--- src/rtl/gf64_inv_power_seq_if.sv ---
// Valid/ready operand and result channels for the GF(2^6) x^EXP unit.
// The master drives operands and accepts results; the slave is the unit.
interface gf64_inv_power_seq_if;
  logic       in_valid;
  logic       in_ready;
  logic [5:0] in_data;
  logic       out_valid;
  logic       out_ready;
  logic [5:0] out_data;

  modport master (
    output in_valid,
    output in_data,
    output out_ready,
    input  in_ready,
    input  out_valid,
    input  out_data
  );

  modport slave (
    input  in_valid,
    input  in_data,
    input  out_ready,
    output in_ready,
    output out_valid,
    output out_data
  );
endinterface

--- src/rtl/gf64_inv_power_seq.sv ---
// Sequential GF(2^6) y = x^EXP (inverse of the power-34 S-box by default).
// Left-to-right square-and-multiply over one shared multiplier.
module gf64_inv_power_seq #(
  parameter logic [6:0] POLY = 7'b1000011,
  parameter logic [5:0] EXP  = 6'd13
) (
  input  logic clk,
  input  logic rst,
  gf64_inv_power_seq_if.slave bus,
  output logic busy
);

  typedef enum logic [1:0] {
    IDLE,
    SQR,
    MUL,
    DONE
  } state_t;

  state_t     state_q, state_d;
  logic [5:0] acc_q, acc_d;
  logic [5:0] xr_q, xr_d;
  logic [2:0] idx_q, idx_d;
  logic [5:0] mul_b;
  logic [5:0] prod;

  function automatic logic [5:0] gf_mul(
    input logic [5:0] a,
    input logic [5:0] b
  );
    logic [10:0] p;
    p = '0;
    for (int i = 0; i < 6; i++) begin
      if (b[i]) p = p ^ ({5'b0, a} << i);
    end
    // Fold top bits down; POLY[6] clears the folded bit.
    if (p[10]) p = p ^ {POLY, 4'b0};
    if (p[9])  p = p ^ {1'b0, POLY, 3'b0};
    if (p[8])  p = p ^ {2'b0, POLY, 2'b0};
    if (p[7])  p = p ^ {3'b0, POLY, 1'b0};
    if (p[6])  p = p ^ {4'b0, POLY};
    return p[5:0];
  endfunction

  assign mul_b = (state_q == MUL) ? xr_q : acc_q;
  assign prod  = gf_mul(acc_q, mul_b);
  assign busy  = (state_q != IDLE);

  always_ff @(posedge clk or posedge rst) begin
    if (rst) begin
      state_q <= IDLE;
      acc_q   <= '0;
      xr_q    <= '0;
      idx_q   <= 3'd5;
    end else begin
      state_q <= state_d;
      acc_q   <= acc_d;
      xr_q    <= xr_d;
      idx_q   <= idx_d;
    end
  end

  always_comb begin
    state_d       = state_q;
    acc_d         = acc_q;
    xr_d          = xr_q;
    idx_d         = idx_q;
    bus.in_ready  = 1'b0;
    bus.out_valid = 1'b0;
    bus.out_data  = '0;
    unique case (state_q)
      IDLE: begin
        bus.in_ready = 1'b1;
        if (bus.in_valid) begin
          xr_d    = bus.in_data;
          acc_d   = 6'h01;
          idx_d   = 3'd5;
          state_d = SQR;
        end
      end
      SQR: begin
        acc_d = prod;
        if (EXP[idx_q]) begin
          state_d = MUL;
        end else if (idx_q == 3'd0) begin
          state_d = DONE;
        end else begin
          idx_d = idx_q - 3'd1;
        end
      end
      MUL: begin
        acc_d = prod;
        if (idx_q == 3'd0) begin
          state_d = DONE;
        end else begin
          idx_d   = idx_q - 3'd1;
          state_d = SQR;
        end
      end
      DONE: begin
        bus.out_valid = 1'b1;
        bus.out_data  = acc_q;
        if (bus.out_ready) state_d = IDLE;
      end
    endcase
  end

endmodule

--- src/flat_wrapper.sv ---
// flat-port wrapper written by rule: the top's interface ports become plain ports
module gf64_inv_power_seq_flat 
#(
  parameter logic [6:0] POLY = 7'b1000011,
  parameter logic [5:0] EXP  = 6'd13
)
  (clk, rst, busy, bus_in_valid, bus_in_data, bus_out_ready, bus_in_ready, bus_out_valid, bus_out_data);
  gf64_inv_power_seq_if bus_i ();
  input  logic clk;
  input  logic rst;
  output logic busy;
  input wire logic [$bits(bus_i.in_valid)-1:0] bus_in_valid;
  input wire logic [$bits(bus_i.in_data)-1:0] bus_in_data;
  input wire logic [$bits(bus_i.out_ready)-1:0] bus_out_ready;
  output wire logic [$bits(bus_i.in_ready)-1:0] bus_in_ready;
  output wire logic [$bits(bus_i.out_valid)-1:0] bus_out_valid;
  output wire logic [$bits(bus_i.out_data)-1:0] bus_out_data;
  assign bus_i.in_valid = bus_in_valid;
  assign bus_i.in_data = bus_in_data;
  assign bus_i.out_ready = bus_out_ready;
  assign bus_in_ready = bus_i.in_ready;
  assign bus_out_valid = bus_i.out_valid;
  assign bus_out_data = bus_i.out_data;
  gf64_inv_power_seq #(.POLY(POLY), .EXP(EXP)) u_core (.clk(clk), .rst(rst), .bus(bus_i), .busy(busy));
endmodule
--- config.mk ---
export PLATFORM = ihp-sg13g2
export DESIGN_NAME = gf64_inv_power_seq_flat
export DESIGN_NICKNAME = d
export VERILOG_FILES = /design/src/rtl/gf64_inv_power_seq_if.sv /design/src/rtl/gf64_inv_power_seq.sv /design/src/flat_wrapper.sv
export SDC_FILE = /design/constraint.sdc
export NUM_CORES = 1
export LEC_CHECK = 0
export BUFFER_PORTS_ARGS = -buffer_cell sg13g2_buf_4
export CORE_UTILIZATION = 33
export DETAILED_ROUTE_END_ITERATION = 8
export PLACE_DENSITY_LB_ADDON = 0.1
export SYNTH_ARGS = -nofsm -noshare
export SYNTH_HDL_FRONTEND = slang
export SYNTH_SLANG_ARGS = --single-unit
export TNS_END_PERCENT = 5
--- constraint.sdc ---
create_clock -name clk -period 1.04 [get_ports clk]
set_input_delay 0.052 -clock clk [delete_from_list [all_inputs] [get_ports clk]]
set_output_delay 0.052 -clock clk [all_outputs]
set_load 0.02 [all_outputs]
==> results_dict.tcl, run 1 <==
set metrics [dict create \
    via_per_inst 5.59 \
    synthDistinctLibCells 28 \
    grt.overflow.total 0 \
    synth_area_leaders "dfrbpq_1 (30%), nand2_1 (10%), xnor2_1 (10%), o21ai_1 (8.7%), mux2_1 (4.5%)" \
    drt_iter0_drc 48 \
    syn_area_per_cell_um2 13.3 \
    drive_gt1_share_pct 24.1 \
    cts_tree "built" \
    setup_viol 8 \
    p_seq_share_pct 30.3 \
    fin_area_um2 3670 \
    stdcell_count 291 \
    hp-start "bus_in_data[0]" \
    reg2reg_from "u_core.acc_q[2]" \
    hold_viol 0 \
    grt_pass1_wl_um 10800 \
    yosysSeqAreaShare_pct 29.7 \
    netSwitchingFraction_pct 39.6 \
    dieArea_um2 16200 \
    dp_hpwl_um 5200 \
    grt_setup_unrepaired "yes" \
    holdPathEnd "u_core.xr_q[0]" \
    wirelength_um 6660 \
    numCtsBuffers 5 \
    dr.pass1.iters 4 \
    num_vias 1627 \
    worstPathMaxFanout 7 \
    ant_nets 0 \
    clk_path_buf_depth 2 \
    htreeDepth 2 \
    routedWlPerCell_um 22.9 \
    portBuffers 18 \
    path_clk_slew_ns 0.05 \
    grt_max_degree 9 \
    hold_class "primary input to flop" \
    max_freq_ghz 0.878 \
    maxCapViolCount 0 \
    clkPwrFrac_pct 7.2 \
    period_needed_ns 1.14 \
    slew_viol_final 0 \
    rrSetupSlack_ns -0.1 \
    synth_nets 221 \
    ios 19 \
    dieHeight_um 127 \
    whs_path_depth 2 \
    critPathMaxStageDelay_ns 0.20 \
    worst_setup_path_end_kind "flop" \
    status "finished, violations left" \
    dpl.cell_count 278 \
    cts_sinks 17 \
    start_util_pct 33.8 \
    synth_cells 211 \
    r2r-end "u_core.acc_q[3]" \
    synth_top_area_share_pct 29.7 \
    grtUsageTotal_pct 5.97 \
    power.density_nw_per_um2 1380 \
    area_delta_synth_final_pct 30.7 \
    power_frac_comb_pct 62.5 \
    gp_congestion 0.488 \
    drv_fanout 0 \
    clkLatencyLatePin_ns 0.19 \
    placed_cell_area_um2 3380 \
    fin_ws_ns -0.0992 \
    ys_seq_elements 17 \
    cp-start-kind "flop" \
    wl_metal4_um 38 \
    yosysWarningCount 1 \
    crit_slowest_cell "dfrbpq_1" \
    num_antenna_cells 0 \
    intPower_mw 3.07 \
    fp.coreArea_um2 8320 \
    synth_area_um2 2810 \
    finalCritPeriodShare_pct 110 \
    reg2reg_depth 8 \
    drc 0 \
    final_nets 300 \
    whs_ns 0.0572 \
    cp.arrival_ns 1.20 \
    critPathRequiredTime_ns 1.10 \
    worst_pin_slew_ns 0.208 \
    placementRows 24 \
    tap_cells 0 \
    antenna_found_initial 0 \
    vdd_drop_max_v 0.0232 \
    worst_clock_skew_ns 0.00772 \
    post-route-util_pct 44.2 \
    crit_chain "buf_4, nand2_1, xor2_1, o21ai_1, a22oi_1, xnor2_1, xnor2_1, o21ai_1" \
    maxSlewHeadroom_pct 91.7 \
    critical_path_class "flop to flop" \
    violations "negative setup slack" \
    root_buffer "buf_4" \
    wl_metal2_um 3660 \
    fp.dieW_um 127 \
    grt_pass1_vias 1647 \
    wl_metal3_um 2970 \
    synth_area_leader_cell "dfrbpq_1" \
    p_leak_nw 307 \
    switchingPower_mw 2.01 \
]
==> power groups by stage <==
stage / logic, mW / registers (mW) / clock network [mW]
2_1_floorplan: 1.99 / 1.48 / 0
6_report: 3.17 / 1.54 / 0.366
4_1_cts: 3.14 / 1.52 / 0.374
5_1_grt: 3.50 / 1.57 / 0.405
3_3_place_gp: 2.93 / 1.50 / 0
3_5_place_dp: 2.90 / 1.50 / 0
==> worst max-delay path: cells and delay by family (launching register included) <==
kind	cells	cell delay (ns)
and+or+nand+nor	1	0.07
buffers and inverters	1	0.12
DFF	1	0.20
xor gates and xnor gates	3	0.35
AOI/OAI and AO/OA	3	0.27
==> cell families after synthesis <==
kind of cell,count (synthesis),synth area share [%]
multiplexers,7,4.52
AO/OA/AOI/OAI,52,18.1
buffers and inverters,20,7.69
flip-flops,17,29.7
AND/OR/NAND/NOR,87,25.5
XOR/XNOR,28,14.5
==> metrics by stage <==
stage,power (mW),setup TNS (ns),setup slack (ns)
2_1_floorplan,3.46,-0.157,-0.0712
3_3_place_gp,4.43,-0.828,-0.221
3_5_place_dp,4.40,-0.802,-0.228
4_1_cts,5.03,-0.429,-0.0815
5_1_grt,5.47,-1.27,-0.175
6_report,5.07,-0.447,-0.0992
==> worst max-delay path by stage <==
stage / startpoint / endpoint / slack (ns) / cells after the start
2_1_floorplan: u_core.acc_q[1] / u_core.acc_q[0] / -0.07 / 7
3_3_place_gp: u_core.acc_q[4] / u_core.acc_q[4] / -0.22 / 8
3_5_place_dp: u_core.xr_q[4] / u_core.acc_q[4] / -0.23 / 8
4_1_cts: u_core.acc_q[4] / u_core.acc_q[0] / -0.08 / 8
5_1_grt: u_core.acc_q[5] / u_core.acc_q[0] / -0.17 / 8
6_report: u_core.acc_q[2] / u_core.acc_q[3] / -0.1 / 8
==> layout by cell type (no fill, tap or decap), types with 2 or more instances in the layout <==
cell type  count
buf_4         25
dfrbpq_1      11
nor3_2         3
nand2b_1       5
buf_2         16
xnor2_1       20
buf_1         43
and3_1         2
a221oi_1       3
dfrbpq_2       6
nor2_2         2
xor2_1         8
nor2b_1        2
a22oi_1        6
buf_8          6
or2_1          4
inv_1          8
o21ai_1       27
inv_2          2
a21o_1         3
nand2_2        8
nand3_1        6
and2_1         6
a21oi_1       13
mux2_1         7
nor2_1        10
nand2_1       35
==> cell usage after synthesis <==
master and count:
xor2_1 8, a21o_1 3, nor2b_2 1, mux2_1 7, and3_1 2, a21oi_1 13
xnor2_1 20, or2_1 4, nand2_1 40, nand2_2 3, buf_2 4, nand3_1 6
buf_16 1, nand2b_1 6, inv_1 6, buf_4 5, dfrbpq_1 17, inv_2 1
nor3_1 4, nor2b_1 2, and2_1 6, nor2_2 1, nor2_1 11, o21ai_1 27
nand4_1 1, a22oi_1 6, a221oi_1 3, buf_1 3
==> sequential cells by signal (all words and copies together), names as in the netlist <==
name and cells:
u_core.xr_q 6, u_core.idx_q 3, u_core.acc_q 6, u_core.state_q 2
==> routing by layer <==
metal / vias to the layer above / GRT usage (%) / part of all wire, %
Metal5: - / 0 / 0
Metal4: 0 / 0 / 0.57
Metal3: 13 / 9.15 / 45
Metal2: 734 / 15.5 / 55
Metal1: 880 / - / -
==> layout make-up <==
cell class | instances | area, um^2
multi-input combinational | 174 | 1810
sequential | 17 | 844
fill | 544 | 4640
clock buffer | 5 | 72.6
timing repair buffer | 85 | 889
inverter | 7 | 41.7
clock inverter | 3 | 16.3
==> what timing repair did <==
item,in CTS,in global routing
gates resized for setup,30,8
pin swaps,10,7
hold buffers,0,0
setup buffers,4,1
setup endpoints to repair,19,17
(Power assumes the default switching activity.)
==> run 2, diff against run 1 <==
--- a/config.mk
+++ b/config.mk
@@ -7,6 +7,7 @@
 export LEC_CHECK = 0
 export BUFFER_PORTS_ARGS = -buffer_cell sg13g2_buf_4
 export CORE_UTILIZATION = 33
+export CTS_CLUSTER_SIZE = 8
 export DETAILED_ROUTE_END_ITERATION = 8
 export PLACE_DENSITY_LB_ADDON = 0.1
 export SYNTH_ARGS = -nofsm -noshare
==> constraint.sdc (replaced) <==
create_clock -name clk -period 1.2 [get_ports clk]
set_input_delay 0.06 -clock clk [delete_from_list [all_inputs] [get_ports clk]]
set_output_delay 0.06 -clock clk [all_outputs]
set_load 0.02 [all_outputs]
==> run 2 against run 1 <==
  * Fmax is 4.1% lower
  * Critical path type unchanged
  * Worst hold slack better by 0.0078 ns
  * Total power shrank 16%
  * Routed wire length shrank 4.4%
  * Sequential power is 12% lower
  * Cell count is 7.9% lower
  * Final area fell by 5.5%
  * The flow now finishes without violations
==> results_dict.tcl, run 2 (synthesized netlist as in run 1, its figures left out) <==
set metrics [dict create \
    finalCritPeriodShare_pct 99.0 \
    placed_cell_area_um2 3200 \
    max_freq_ghz 0.842 \
    hold_viol 0 \
    final_nets 277 \
    wirelength_um 6370 \
    grt_pass1_vias 1572 \
    antenna_found_initial 0 \
    p_seq_share_pct 31.8 \
    fp.dieW_um 127 \
    grt_max_degree 9 \
    netSwitchingFraction_pct 39.8 \
    ant_nets 0 \
    dieHeight_um 127 \
    num_antenna_cells 0 \
    fillers 556 \
    grt.overflow.total 0 \
    via_per_inst 5.72 \
    area_delta_synth_final_pct 23.6 \
    path_clk_slew_ns 0.04 \
    worst_pin_slew_ns 0.280 \
    power_frac_comb_pct 61.0 \
    total_power_mw 4.24 \
    cp.arrival_ns 1.24 \
    final_cell_mix "nand2_1 (40), o21ai_1 (27), buf_4 (27), buf_1 (27), xnor2_1 (20)" \
    status "completed" \
    dr.pass1.iters 4 \
    worst_clock_skew_ns 0.00331 \
    tap_cells 0 \
    vdd_drop_max_v 0.0251 \
    cts_hold_buffers 0 \
    drive_gt1_share_pct 20.9 \
    drc 0 \
    crit_family "XOR/XNOR gates" \
    critPathMaxStageDelay_ns 0.21 \
    portBuffers 18 \
    clkPwrFrac_pct 7.2 \
    root_buffer "buf_4" \
    p_leak_nw 318 \
    worst_setup_path_end_kind "flop" \
    setup_viol 0 \
    drv_fanout 0 \
    rrSetupSlack_ns 0.01 \
    switchingPower_mw 1.69 \
    ios 19 \
    fp.coreArea_um2 8320 \
    critPathRequiredTime_ns 1.26 \
    clk_path_buf_depth 2 \
    slew_viol_final 0 \
    cp-start-kind "flop" \
    path_buf_inv 1 \
    grt_setup_unrepaired "yes" \
    crit_slowest_cell "dfrbpq_2" \
    hold_class "primary input to flop" \
    grtUsageTotal_pct 5.62 \
    power.density_nw_per_um2 1220 \
    final_common_cell "nand2_1" \
    cts_sinks 17 \
    maxCapViolCount 0 \
    fin_area_um2 3470 \
    period_needed_ns 1.19 \
    drt_iter0_drc 63 \
    gp_congestion 0.500 \
    grt_pass1_wl_um 9980 \
    dp_hpwl_um 4980 \
    crit_chain "nand2_1, xor2_1, xnor2_1, a221oi_1, buf_2, xnor2_1, o21ai_1" \
    numCtsBuffers 5 \
    placementRows 24 \
    worstPathMaxFanout 3 \
    start_util_pct 33.8 \
    critical_path_class "flop to flop" \
    routedWlPerCell_um 23.8 \
    maxSlewHeadroom_pct 88.8 \
    dieArea_um2 16200 \
    cts_tree "built" \
    num_vias 1533 \
    intPower_mw 2.55 \
    reg_top3 "u_core.acc_q (6), u_core.xr_q (6), u_core.idx_q (3)" \
    clkLatencyLatePin_ns 0.19 \
    path_common_cell "xnor2_1" \
    htreeDepth 2 \
]
[run 2: cell type report]
class,instances,area (um^2),area share (%)
inverter,7,41.7,1.20
multi-input combinational,174,1780,51.2
timing repair buffer,62,720,20.8
clock inverter,3,16.3,0.470
sequential,17,844,24.3
clock buffer,5,72.6,2.09
[run 2: timing repair]
| item | in CTS | in global routing |
|---|---|---|
| pin swaps | 1 | 19 |
| endpoints found under the setup margin | 9 | 7 |
| endpoints found under the hold margin | 0 | 0 |
| gates resized for setup | 8 | 24 |
| setup buffers | 0 | 6 |
[run 2: routing by layer]
metal | GRT usage, % | share of wire [%] | wire length, um
Metal5 | 0 | 0 | 0
Metal4 | 0 | 0.047 | 3
Metal3 | 9.27 | 45 | 2870
Metal2 | 13.7 | 55 | 3500
[run 2: power groups by stage]
stage	clock network, mW	registers, mW	logic (mW)
6_report	0.306	1.35	2.59
2_1_floorplan	0	1.28	1.72
5_1_grt	0.339	1.38	2.86
4_1_cts	0.312	1.32	2.41
3_5_place_dp	0	1.33	2.36
3_3_place_gp	0	1.34	2.37
[run 2: final timing paths]
check | start | end | depth (start not counted)
max in group asynchronous | rst | u_core.state_q[0] | 3
max | u_core.xr_q[2] | u_core.acc_q[1] | 7
min in group asynchronous | rst | u_core.idx_q[0] | 2
min | bus_in_data[2] | u_core.xr_q[2] | 2
min reg2reg | u_core.idx_q[0] | u_core.idx_q[0] | 1
max reg2reg | u_core.xr_q[2] | u_core.acc_q[1] | 7
[run 2: through the flow]
step | instances | setup slack [ns] | util, % | TNS, ns | hold WS, ns
3_5_place_dp | 254 | -0.0268 | 38.5 | -0.0534 | 0.255
4_1_cts | 262 | -0.00653 | 39.8 | -0.00653 | 0.0578
2_1_floorplan | 211 | 0.0622 | - | 0 | 0.191
3_3_place_gp | 254 | -0.0245 | 38.5 | -0.0398 | 0.255
5_1_grt | 268 | -0.113 | 41.7 | -0.270 | 0.0502
6_report | 268 | 0.0122 | 41.7 | 0 | 0.0650
